## src/rtl/blackjack_timer_pkg.sv

```systemverilog
// Shared types for the game-phase countdown timer.
package blackjack_timer_pkg;

    typedef enum logic [1:0] {
        IDLE = 2'd0,
        RUN  = 2'd1,
        DONE = 2'd2
    } timer_state_t;

    localparam int SIM_PRESCALE = 4;

endpackage

```

## src/rtl/countdown_timer_prescaler.sv

```systemverilog
// Tick generator: one tick every PRESCALE enabled cycles.
module tick_prescaler #(
    parameter int PRESCALE = 50000,
    parameter int PRE_W    = $clog2(PRESCALE)
) (
    input  logic clk,
    input  logic reset,
    input  logic clear,
    input  logic enable,
    output logic tick
);

    localparam logic [PRE_W-1:0] LAST = PRE_W'(PRESCALE - 1);

    logic [PRE_W-1:0] cnt_q;
    logic [PRE_W-1:0] cnt_d;

    always_comb begin
        cnt_d = cnt_q;
        tick  = 1'b0;
        if (clear) begin
            cnt_d = '0;
        end else if (enable) begin
            if (cnt_q == LAST) begin
                cnt_d = '0;
                tick  = 1'b1;
            end else begin
                cnt_d = cnt_q + 1'b1;
            end
        end
    end

    always_ff @(posedge clk or negedge reset) begin
        if (!reset) begin
            cnt_q <= '0;
        end else begin
            cnt_q <= cnt_d;
        end
    end

endmodule

```

## src/rtl/countdown_timer.sv

```systemverilog
// Loadable prescaled down-counter with one-cycle done pulse.
// Optional AUTO_RELOAD_EN: periodic reload from the last accepted start.
module countdown_timer
    import blackjack_timer_pkg::*;
#(
    parameter int WIDTH    = 16,
    parameter int PRESCALE = 50000
) (
    input  logic             clk,
    input  logic             reset,
    input  logic             start,
    input  logic [WIDTH-1:0] load_value,
    input  logic             pause,
    input  logic             abort,
    output logic [WIDTH-1:0] value,
    output logic             busy,
    output logic             done
);

    localparam int PRE_W = $clog2(PRESCALE);

    timer_state_t     state_q;
    timer_state_t     state_d;
    logic [WIDTH-1:0] value_q;
    logic [WIDTH-1:0] value_d;
    logic             done_q;
    logic             done_d;
    logic             clear;
    logic             enable;
    logic             tick;

`ifdef AUTO_RELOAD_EN
    logic [WIDTH-1:0] reload_q;
    logic [WIDTH-1:0] reload_d;
`endif

    assign enable = (state_q == RUN) && !pause;

    tick_prescaler #(
        .PRESCALE (PRESCALE),
        .PRE_W    (PRE_W)
    ) u_prescaler (
        .clk    (clk),
        .reset  (reset),
        .clear  (clear),
        .enable (enable),
        .tick   (tick)
    );

    always_comb begin
        state_d = state_q;
        value_d = value_q;
        done_d  = 1'b0;
        clear   = 1'b0;
`ifdef AUTO_RELOAD_EN
        reload_d = reload_q;
`endif
        if (abort) begin
            state_d = IDLE;
            clear   = 1'b1;
        end else if (start) begin
            clear   = 1'b1;
            value_d = load_value;
`ifdef AUTO_RELOAD_EN
            reload_d = load_value;
`endif
            if (load_value == '0) begin
                state_d = DONE;
                done_d  = 1'b1;
            end else begin
                state_d = RUN;
            end
        end else if (state_q == RUN) begin
            // zero is checked before decrementing so value never wraps
            if (tick) begin
                if (value_q <= WIDTH'(1)) begin
                    done_d = 1'b1;
`ifdef AUTO_RELOAD_EN
                    value_d = reload_q;
`else
                    value_d = '0;
                    state_d = DONE;
`endif
                end else begin
                    value_d = value_q - 1'b1;
                end
            end
        end else if (state_q == DONE) begin
            state_d = IDLE;
        end
    end

    always_ff @(posedge clk or negedge reset) begin
        if (!reset) begin
            state_q <= IDLE;
            value_q <= '0;
            done_q  <= 1'b0;
        end else begin
            state_q <= state_d;
            value_q <= value_d;
            done_q  <= done_d;
        end
    end

`ifdef AUTO_RELOAD_EN
    always_ff @(posedge clk or negedge reset) begin
        if (!reset) begin
            reload_q <= '0;
        end else begin
            reload_q <= reload_d;
        end
    end
`endif

    assign value = value_q;
    assign busy  = (state_q == RUN);
    assign done  = done_q;

endmodule
```

## config.mk

```make
export PLATFORM = asap7
export DESIGN_NAME = countdown_timer
export DESIGN_NICKNAME = d
export VERILOG_FILES = /design/src/rtl/blackjack_timer_pkg.sv /design/src/rtl/countdown_timer_prescaler.sv /design/src/rtl/countdown_timer.sv
export SDC_FILE = /design/constraint.sdc
export NUM_CORES = 1
export LEC_CHECK = 0
export BUFFER_PORTS_ARGS = -buffer_cell BUFx2_ASAP7_75t_R
export CAP_MARGIN = 20
export CORE_ASPECT_RATIO = 0.75
export CORE_MARGIN = 1.5
export CORE_UTILIZATION = 58
export CORNER = BC
export CTS_CLUSTER_DIAMETER = 20
export CTS_CLUSTER_SIZE = 16
export DETAILED_ROUTE_END_ITERATION = 12
export PLACE_DENSITY = 0.81
export SYNTH_ARGS = -nofsm -noshare
export SYNTH_HDL_FRONTEND = slang
export SYNTH_SLANG_ARGS = --single-unit
```

## constraint.sdc

```tcl
# times in ps, capacitances in fF
create_clock -name clk -period 240 [get_ports clk]
set_input_delay 24 -clock clk [delete_from_list [all_inputs] [get_ports clk]]
set_output_delay 24 -clock clk [all_outputs]
set_load 0.5 [all_outputs]
```

==> results of run 1 <==
-- area by class of cell --
type | count | share of cell area (%)
Timing Repair Buffer | 49 | 8.969
Sequential cell | 35 | 32.13
Clock buffer | 8 | 1.907
Inverter | 34 | 3.602
Tie cell | 35 | 3.708
Tap cell | 48 | 3.390
Multi-Input combinational cell | 167 | 46.29
-- logic make-up after synthesis --
group           after synthesis
flops                        35
simple gates                 97
compound gates               66
buf+inv                      46
other cells                   1
xor+xnor                      4
-- layer usage --
metal  vias up  GRT usage [%]  share of wire, %
M6           0              0                 0
M4          19          3.346                19
M5           0          1.501               2.3
M7           -              0                 0
M2        1568          22.93                38
M1        1065              -                 -
M3         327          13.04                41
-- worst min path at each step --
stage | from | to | slack, ps
after floorplan | reset | done | 7
after global placement | load_value[15] | value[15] | 41
after detailed placement | load_value[15] | value[15] | 41
after CTS | reset | value[14] | 4
after global routing | load_value[14] | value[14] | 9
final | reset | value[14] | 7
-- state kept, by name, summed over array words and instances, names as in the netlist --
signal	flops
value	16
u_prescaler.cnt_q	16
state_q	2
done	1
-- stage by stage --
step                      cells  hold slack (ps)  area, um2  util (%)  worst slack, ps
after floorplan             283            7.097      36.48         -            31.44
after global placement      366            41.20      40.36     69.90            26.07
after detailed placement    366            41.26      40.36     69.90            24.67
after CTS                   375            4.352      41.22     71.39            20.60
after global routing        376            8.961      41.29     71.52            13.32
final                       376            7.173      41.29     71.52            17.85
-- synth_stat cells (all sizes together), types with 2 or more instances --
cell | instances | share of area (%)
AND2 | 12 | 3.0
AND3 | 10 | 2.5
AND4 | 9 | 2.7
AND5 | 6 | 2.5
AO21 | 2 | 0.50
AO22 | 17 | 6.9
AO221 | 13 | 5.4
AO32 | 9 | 3.0
AOI21 | 2 | 0.67
BUF | 12 | 3.1
DFFASRHQN | 35 | 38
INV | 34 | 4.3
NAND2 | 18 | 4.5
NAND3 | 2 | 0.92
NOR2 | 6 | 1.7
OA21 | 9 | 2.6
OA211 | 6 | 2.0
OA31 | 3 | 1.9
OAI21 | 3 | 1.0
OAI22 | 2 | 0.83
OR2 | 5 | 1.3
OR3 | 7 | 1.8
OR4 | 12 | 3.6
OR5 | 9 | 3.0
XNOR2 | 3 | 1.4
-- report_power, final --
group,internal [uW],switching (uW)
clock network,70.7,73.0
logic,79.4,84.3
registers,174,23.7
-- repair_timing --
action / 4_1_cts / 5_1_grt
gates resized for setup: 0 / 0
hold endpoints to repair: 1 / 1
hold buffers: 1 / 1
-- critical path: stages, from the launching register on --
cell and delay [ps]:
DFFASRHQNx1_ASAP7_75t_R 54, AND4x1_ASAP7_75t_R 39, AND5x2_ASAP7_75t_R 39, NOR2x2_ASAP7_75t_R 29, AO32x1_ASAP7_75t_R 33, AO22x2_ASAP7_75t_R 18
==> summary.md, run 1 <==
- **clock slew at the register clock pins of the worst setup and hold paths** 25 ps
- **Vert. Die Dim** 9.726 um
- **Port-buffer cells** 38
- **number of unique standard cell types used by synthesis** 39
- **Power per Cell Area** 12240 mW/mm2
- **endpoint arrival time on the critical path** 257 ps
- **worst setup path end** value[1]
- **H-tree levels** 2
- **vias per cell** 7.923
- **post-layout net count** 348
- **post-synth design cell area** 34.99 um2
- **aggregate routed wire length** 799 um
- **length of the first detailed-routing pass in iterations** 4
- **count of final max-slew check failures** 0
- **launch instance of the worst register-to-register path** value[11]
- **vias in the first global route** 2522
- **Compound-Gate Fraction of Synth Area** 24.83%
- **leading cell type in the layout, fill and taps excluded** BUFx2_ASAP7_75t_R
- **starting density of the core** 60.61%
- **Mapped Cells** 249
- **result of the run** finished clean
- **most frequent cells in the layout** BUFx2_ASAP7_75t_R, DFFASRHQNx1_ASAP7_75t_R, TIEHIx1_ASAP7_75t_R, INVx1_ASAP7_75t_R, NAND2x1_ASAP7_75t_R
- **register area** 13.27 um2
- **wire length on M2** 307 um
- **Placer Congestion** 0.5409
- **DRC violations left** 0
- **critical path fanouts, max** 26
- **# Max-Cap Violations** 0
- **share of final-layout standard cells stronger than drive strength 1** 35.37%
- **CTS root buffer** BUFx2_ASAP7_75t_R
- **pin count of the biggest net entering global routing** 36
- **Peak supply drop** 3.568 mV
- **DR vias** 2979
- **count of buffers added by post-CTS timing repair for setup** 0
- **leakage power** 0.01908 uW
- **combined area of the multi-input logic cells** 19.11 um2
- **global-route wire length before repair** 1.253 mm
- **final antenna-violating net count** 0
- **synthesized-area fraction occupied by adder cells** 0%
- **number of synthesized register bits** 35
- **antenna diode count** 0
- **CTS tree** done
- **Pwr Total** 505.4 uW
- **setup repair after global routing missed its margin** no
- **die width** 11.97 um
- **simple logic cell fraction of the synthesized area** 27.96%
- **part of the Yosys area used for sequential elements** 37.92%
- **endpoints failing setup** 0
- **maximum number of buffers from clock root to sink** 2
- **number of synthesis warnings** 1
- **time the worst path needs with I/O delays and setup** 222.1 ps
- **mean area per synthesized cell** 0.1405 um2
- **1st-iter DRT viols** 102
- **startpoint type of the worst setup path** flop
- **required time at the worst-slack endpoint** 275 ps
- **dominant combinational cell family by area after synthesis** simple AND/OR/NAND/NOR gates
- **fraction of synthesis flops using an asynchronous set or reset pin** 100.0%
- **remaining global-route overflow** 0
- **Fin Clk Skew** 3.561 ps
- **WL/cell** 2.125 um
- **kind of critical path** reg -> reg
- **final hold violation count** 0
- **Total Die Area** 116.4 um2
- **number of clock buffers inserted by TritonCTS** 5
- **Reg2Reg Depth** 5
- **M3 wire len** 324 um
- **r2r endpoint** value[1]
- **total track usage** 8.232%
- **area overhead of the layout relative to synthesis** 18.00%
- **path class of the lowest-slack min-delay path** in -> async
- **Slew HR** 58.63%
- **setup slack of the worst register-to-register path** 18 ps
- **routed length on M4** 148 um
- **clock insertion delay at the later pin of the skew report** 38 ps
- **top-level port count** 39
- **Row Count** 24
- **fill cell instance count of the final layout** 320
- **highest attainable clock frequency** 4.501 GHz
- **XOR/XNOR Fraction of Synth Area** 1.833%
- **share of the clock period used by the worst path** 92.56%
- **HPWL after detailed placement** 593.8 um
- **TNS Setup** 0 ps
- **beginning of the critical path** value[11]
- **Num Clock Sinks** 35
- **endpoint class of the critical path** flop
- **core area** 57.74 um2
- **slew at the pin with the worst max-slew slack** 132.4 ps
- **primary flip-flop cell chosen by synthesis mapping** DFFASRHQNx1_ASAP7_75t_R
Power figures use the tool's default switching activity.
==> inputs of run 2 (changes only) <==
--- a/config.mk
+++ b/config.mk
@@ -7,7 +7,6 @@
 export LEC_CHECK = 0
 export BUFFER_PORTS_ARGS = -buffer_cell BUFx2_ASAP7_75t_R
 export CAP_MARGIN = 20
-export CORE_ASPECT_RATIO = 0.75
 export CORE_MARGIN = 1.5
 export CORE_UTILIZATION = 58
 export CORNER = BC
==> run 2 against run 1 <==
Against the previous run: core utilization is 0.54 points lower; critical endpoint is now u_prescaler.cnt_q[12]; via count down 2.5%; largest cell class unchanged; sequential power about the same; non-clock buffer count shrank 1.
==> summary.md, run 2 (synthesis gave the netlist of run 1 again) <==
- **worst path cell trace** OR5x2, OR5x1, OR5x1, AOI21x1, was AND4x1, AND5x2, NOR2x2, AO32x1, AO22x2
- **aggregate routed wire length** 774 um, was 799 um
- **DR vias** 2906, was 2979
- **count of instances resized after the clock tree is built** 0, unchanged
- **global-route M2 utilization** 21.04%, was 22.93%
- **cell internal pwr** 326.6 uW, was 324.5 uW
- **register area** 13.27 um2, unchanged
- **clock group share of total power** 29.3%, was 28.4%
- **kind of critical path** reg -> reg, unchanged
- **endpoints failing setup** 0, unchanged
- **DRC violations left** 0, unchanged
- **post-layout net count** 347, was 348
- **Power per Cell Area** 12230 mW/mm2, was 12240 mW/mm2
- **M4 global-route usage** 2.567%, was 3.346%
- **clock slew at the register clock pins of the worst setup and hold paths** 24 ps, was 25 ps
- **Total Die Area** 115.9 um2, was 116.4 um2
- **critical path's largest stage delay** 61 ps, was 54 ps
- **Row Count** 28, was 24
- **TNS Setup** 0 ps, unchanged
- **global-route track usage on M3** 15.05%, was 13.04%
- **Num Clock Sinks** 35, unchanged
- **final hold violation count** 0, unchanged
- **area overhead of the layout relative to synthesis** 18.42%, was 18.00%
- **pin count of the biggest net entering global routing** 36, unchanged
- **length of the first detailed-routing pass in iterations** 4, unchanged
- **Worst Path Buf+Inv** 0, unchanged
- **slowest stage cell, crit path** DFFASRHQNx1_ASAP7_75t_R, unchanged
- **HPWL after detailed placement** 571.7 um, was 593.8 um
- **combined area of the multi-input logic cells** 19.11 um2, unchanged
- **1st-iter DRT viols** 110, was 102
- **result of the run** finished clean, unchanged
- **most frequent cells in the layout** BUFx2_ASAP7_75t_R, DFFASRHQNx1_ASAP7_75t_R, TIEHIx1_ASAP7_75t_R, INVx1_ASAP7_75t_R, NAND2x1_ASAP7_75t_R, unchanged
- **remaining global-route overflow** 0, unchanged
- **clock insertion delay at the later pin of the skew report** 38 ps, about the same
- **highest attainable clock frequency** 4.487 GHz, was 4.501 GHz
- **time the worst path needs with I/O delays and setup** 222.9 ps, was 222.1 ps
- **setup repair after global routing missed its margin** no, unchanged
- **Placer Congestion** 0.5758, was 0.5409
- **switching power as a share of total power** 35.54%, was 35.79%
- **Logic pwr share** 31.5%, was 32.4%
- **core area** 58.38 um2, was 57.74 um2
- **slew at the pin with the worst max-slew slack** 117.4 ps, was 132.4 ps
- **fill cell instance count of the final layout** 326, was 320
- **Fin Clk Skew** 3.052 ps, was 3.561 ps
- **vias per cell** 7.607, was 7.923
- **share of the clock period used by the worst path** 92.86%, was 92.56%
- **startpoint type of the worst setup path** flop, unchanged
- **cell occurring most often along the worst timing path** OR5x1_ASAP7_75t_R
- **net switching power of the design** 180.1 uW, was 180.9 uW
- **global-route wire length before repair** 1.236 mm, was 1.253 mm
- **count of final max-slew check failures** 0, unchanged
- **leakage power** 0.01915 uW, was 0.01908 uW
- **top-level port count** 39, unchanged
- **largest delay contributor family on the critical path** simple AND/OR/NAND/NOR gates, unchanged
- **CTS tree** done, unchanged
- **total track usage** 8.302%, was 8.232%
- **required time at the worst-slack endpoint** 265 ps, was 275 ps
- **count of buffers added by post-CTS timing repair for setup** 0, unchanged
- **path class of the lowest-slack min-delay path** in -> async, unchanged
- **Port-buffer cells** 38, unchanged
- **maximum number of buffers from clock root to sink** 2, unchanged
- **number of clock buffers inserted by TritonCTS** 5, unchanged
- **endpoint arrival time on the critical path** 248 ps, was 257 ps
- **endpoint class of the critical path** flop, unchanged
- **min setup slack post-route** 17.13 ps, was 17.85 ps
- **Slew HR** 63.30%, was 58.63%
- **starting density of the core** 59.94%, was 60.61%
- **final antenna-violating net count** 0, unchanged
- **setup slack of the worst register-to-register path** 17 ps, was 18 ps
- **antenna diode count** 0, unchanged
- **leading cell type in the layout, fill and taps excluded** BUFx2_ASAP7_75t_R, unchanged
- **worst setup slack after placement** 24.04 ps, was 24.67 ps
- **die width** 10.77 um, was 11.97 um
- **critical path fanouts, max** 8, was 26
- **Vert. Die Dim** 10.77 um, was 9.726 um
- **H-tree levels** 2, unchanged
- **share of final-layout standard cells stronger than drive strength 1** 34.97%, was 35.37%
- **vias in the first global route** 2602, was 2522
- **sequential cell fraction of total power** 39.2%, about the same
- **Peak supply drop** 3.549 mV, was 3.568 mV
- **WL/cell** 2.026 um, was 2.125 um
- **# Max-Cap Violations** 0, unchanged
- **layer carrying the most global-route usage** M2, unchanged
- **CTS root buffer** BUFx2_ASAP7_75t_R, unchanged
- **end-of-flow core utilization** 70.98%, was 71.52%
==> run 2: cell types whose count changed in the layout (fill, tap and decap cells not counted) <==
cell / previous run / this run
BUFx12_ASAP7_75t_R: 0 / 1
BUFx2_ASAP7_75t_R: 46 / 44
BUFx8_ASAP7_75t_R: 2 / 1
==> run 2: timing repair <==
| item | CTS | global route |
|---|---|---|
| hold endpoints to repair | 1 | 0 |
| setup endpoints to repair | 0 | 0 |
| hold buffers | 1 | 0 |
==> run 2: worst paths after layout <==
path,from,depth (start not counted),to
max reg2reg,u_prescaler.cnt_q[0],4,u_prescaler.cnt_q[12]
min in group clk,load_value[11],4,value[11]
max,u_prescaler.cnt_q[0],4,u_prescaler.cnt_q[12]
max in group asynchronous,reset,1,value[0]
min,reset,1,value[13]
min reg2reg,value[15],1,value[15]
==> run 2: final cells by class <==
| cell class | count | area share, % |
|---|---|---|
| multi-input combinational | 167 | 46.13 |
| sequential | 35 | 32.02 |
| timing repair buffer | 48 | 8.761 |
| tap | 56 | 3.941 |
| tie | 35 | 3.695 |
| inverter | 34 | 3.589 |
| clock buffer | 7 | 1.865 |
==> run 2: routing by layer <==
metal  routed length (um)  up-vias
M5                     26        0
M2                    303     1566
M1                      -     1062
M6                      0        0
M4                    101       30
M3                    342      248
M7                      0        -
==> run 2: power groups by stage <==
stage	combinational (uW)	clock, uW	sequential (uW)
2_1_floorplan	104	0	202
3_3_place_gp	157	0	203
3_5_place_dp	159	0	203
4_1_cts	160	149	198
5_1_grt	168	155	200
6_report	160	148	199
==> run 2: stage by stage <==
step	power, uW	cells	instance area (um2)	hold WS [ps]
2_1_floorplan	306.0	283	36.48	7.097
3_3_place_gp	360.0	374	40.59	41.34
3_5_place_dp	361.7	374	40.59	41.64
4_1_cts	506.6	382	41.44	4.275
5_1_grt	522.7	382	41.44	4.117
6_report	506.7	382	41.44	0.3607
==> inputs of run 3 (changes only) <==
--- a/config.mk
+++ b/config.mk
@@ -14,6 +14,7 @@
 export CTS_CLUSTER_SIZE = 16
 export DETAILED_ROUTE_END_ITERATION = 12
 export PLACE_DENSITY = 0.81
+export REMOVE_ABC_BUFFERS = 1
 export SYNTH_ARGS = -nofsm -noshare
 export SYNTH_HDL_FRONTEND = slang
 export SYNTH_SLANG_ARGS = --single-unit
==> run 3 against run 2 <==
Against the previous run: the flow now finishes with violations (negative hold slack); sequential cell count did not move; clock-buffer cell count rose by 1; worst setup slack hardly changed; routed wire length decreased by 0.78%; highest routed layer unchanged.
==> summary.md, run 3 (synthesis gave the netlist of run 1 again) <==
- **result of the run** complete, but fails checks, was finished clean
- **failing checks** negative hold slack
- **aggregate routed wire length** 768 um, was 774 um
- **min setup slack post-route** 17.14 ps, was 17.13 ps
- **slew at the pin with the worst max-slew slack** 121.5 ps, was 117.4 ps
- **setup slack of the worst register-to-register path** 17 ps, about the same
- **starting density of the core** 59.94%, unchanged
- **Placer Congestion** 0.5524, was 0.5758
- **kind of critical path** reg -> reg, unchanged
- **die width** 10.77 um, unchanged
- **path class of the lowest-slack min-delay path** in -> async, unchanged
- **count of non-filler cells in the finished layout** 382, unchanged
- **final hold violation count** 4, was 0
- **CTS root buffer** BUFx2_ASAP7_75t_R, unchanged
- **count of buffers added by post-CTS timing repair for setup** 0, unchanged
- **Vert. Die Dim** 10.77 um, unchanged
- **count of final max-slew check failures** 0, unchanged
- **length of the first detailed-routing pass in iterations** 4, unchanged
- **1st-iter DRT viols** 81, was 110
- **TNS Setup** 0 ps, unchanged
- **cell internal pwr** 318.6 uW, was 326.6 uW
- **Worst Path Buf+Inv** 0, unchanged
- **worst setup slack after placement** 22.67 ps, was 24.04 ps
- **area overhead of the layout relative to synthesis** 18.08%, was 18.42%
- **wire length on M2** 279 um, was 303 um
- **Peak supply drop** 3.712 mV, was 3.549 mV
- **final antenna-violating net count** 0, unchanged
- **sequential cell fraction of total power** 39.9%, was 39.2%
- **endpoints failing setup** 0, unchanged
- **slowest stage cell, crit path** DFFASRHQNx1_ASAP7_75t_R, unchanged
- **largest delay contributor family on the critical path** simple AND/OR/NAND/NOR gates, unchanged
- **worst path cell trace** AND4x1, AND5x2, NOR2x2, AO32x1, AO22x2, was OR5x2, OR5x1, OR5x1, AOI21x1
- **clock group share of total power** 28.1%, was 29.3%
- **Slew HR** 62.02%, was 63.30%
- **core area** 58.38 um2, unchanged
- **Power per Cell Area** 12040 mW/mm2, was 12230 mW/mm2
- **global-route wire length before repair** 1.227 mm, was 1.236 mm
- **startpoint type of the worst setup path** flop, unchanged
- **remaining global-route overflow** 0, unchanged
- **vias in the first global route** 2635, was 2602
- **Worst Hold Slack** -2.653 ps, was 0.3607 ps
- **share of final-layout standard cells stronger than drive strength 1** 34.97%, unchanged
- **clock insertion delay at the later pin of the skew report** 38 ps, about the same
- **DR vias** 2882, was 2906
- **Logic pwr share** 32.0%, was 31.5%
- **M3 wire len** 354 um, was 342 um
- **WL/cell** 2.010 um, was 2.026 um
- **leakage power** 0.01895 uW, was 0.01915 uW
- **setup repair after global routing missed its margin** no, unchanged
- **HPWL after detailed placement** 563.9 um, was 571.7 um
- **DRC violations left** 0, unchanged
- **critical path fanouts, max** 26, was 8
- **Port-buffer cells** 38, unchanged
- **endpoint class of the critical path** flop, unchanged
- **switching power as a share of total power** 35.96%, was 35.54%
- **pin count of the biggest net entering global routing** 36, unchanged
- **Fin Clk Skew** 3.146 ps, was 3.052 ps
- **placed cell count** 373, was 374
- **vias per cell** 7.545, was 7.607
- **required time at the worst-slack endpoint** 276 ps, was 265 ps
- **Num Clock Sinks** 35, unchanged
- **H-tree levels** 2, unchanged
- **clock slew at the register clock pins of the worst setup and hold paths** 23 ps, was 24 ps
- **maximum number of buffers from clock root to sink** 2, unchanged
- **Row Count** 28, unchanged
- **antenna diode count** 0, unchanged
- **Total Die Area** 115.9 um2, unchanged
- **total track usage** 8.269%, was 8.302%
- **CTS tree** done, unchanged
- **net switching power of the design** 178.9 uW, was 180.1 uW
- **post-layout net count** 346, was 347
- **endpoint arrival time on the critical path** 259 ps, was 248 ps
- **time the worst path needs with I/O delays and setup** 222.9 ps, about the same
- **end-of-flow core utilization** 70.78%, was 70.98%
- **most frequent cells in the layout** BUFx2_ASAP7_75t_R, DFFASRHQNx1_ASAP7_75t_R, TIEHIx1_ASAP7_75t_R, INVx1_ASAP7_75t_R, NAND2x1_ASAP7_75t_R, unchanged
- **share of the clock period used by the worst path** 92.86%, about the same
- **routed length on M4** 96 um, was 101 um
- **top-level port count** 39, unchanged
- **# Max-Cap Violations** 0, unchanged
- **critical path's largest stage delay** 55 ps, was 61 ps
- **highest attainable clock frequency** 4.487 GHz, about the same
- **leading cell type in the layout, fill and taps excluded** BUFx2_ASAP7_75t_R, unchanged
- **number of clock buffers inserted by TritonCTS** 5, unchanged
## run 3: changes by cell type in the layout (fill, tap and decap cells not counted)
cell	before	now
BUFx8_ASAP7_75t_R	1	0
BUFx3_ASAP7_75t_R	9	8
BUFx2_ASAP7_75t_R	44	46
## run 3: final timing paths
path,from,endpoint,cells past startpoint
max,value[9],value[1],5
min,reset,value[6],1
max reg2reg,value[9],value[1],5
min reg2reg,u_prescaler.cnt_q[12],u_prescaler.cnt_q[12],1
max in group asynchronous,reset,u_prescaler.cnt_q[10],1
min in group clk,load_value[11],value[11],4
## run 3: timing repair
item	4_1_cts	5_1_grt
endpoints found under the hold margin	1	0
resized for setup	0	0
hold buffers	1	0
## run 3: metrics by stage
stage          total power, uW  cell area, um2
2_1_floorplan            297.6           35.40
3_3_place_gp             359.8           40.50
3_5_place_dp             361.0           40.50
4_1_cts                  497.6           41.32
5_1_grt                  514.6           41.32
6_report                 497.4           41.32
## run 3: per-layer routing
layer  up-vias  GRT usage, %  share of wire [%]
M1        1061             -                  -
M2        1560         19.58                 36
M3         229         15.43                 46
M4          32         3.030                 13
M5           0         2.472                4.7
M6           0             0                  0
M7           -             0                  0
## run 3: power groups by stage
stage               clock [uW]  combinational, uW  sequential (uW)
floorplan                    0               93.4              204
global placement             0                158              202
detailed placement           0                159              203
CTS                        140                159              198
global route               147                168              199
finish                     140                159              199
## run 3: cell type report
class	count	area [um2]
clock buffers	8	0.7436
fillers	340	17.06
inverters	34	1.487
multi-input cells	167	19.11
flip-flops and latches	35	13.27
well taps	56	1.633
tie cells	35	1.531
repair buffers	47	3.543
## run 3: worst register-to-register path, stage delays in order, from the launching register on
cell	delay, ps
DFFASRHQNx1_ASAP7_75t_R	55
AND4x1_ASAP7_75t_R	41
AND5x2_ASAP7_75t_R	40
NOR2x2_ASAP7_75t_R	31
AO32x1_ASAP7_75t_R	36
AO22x2_ASAP7_75t_R	18
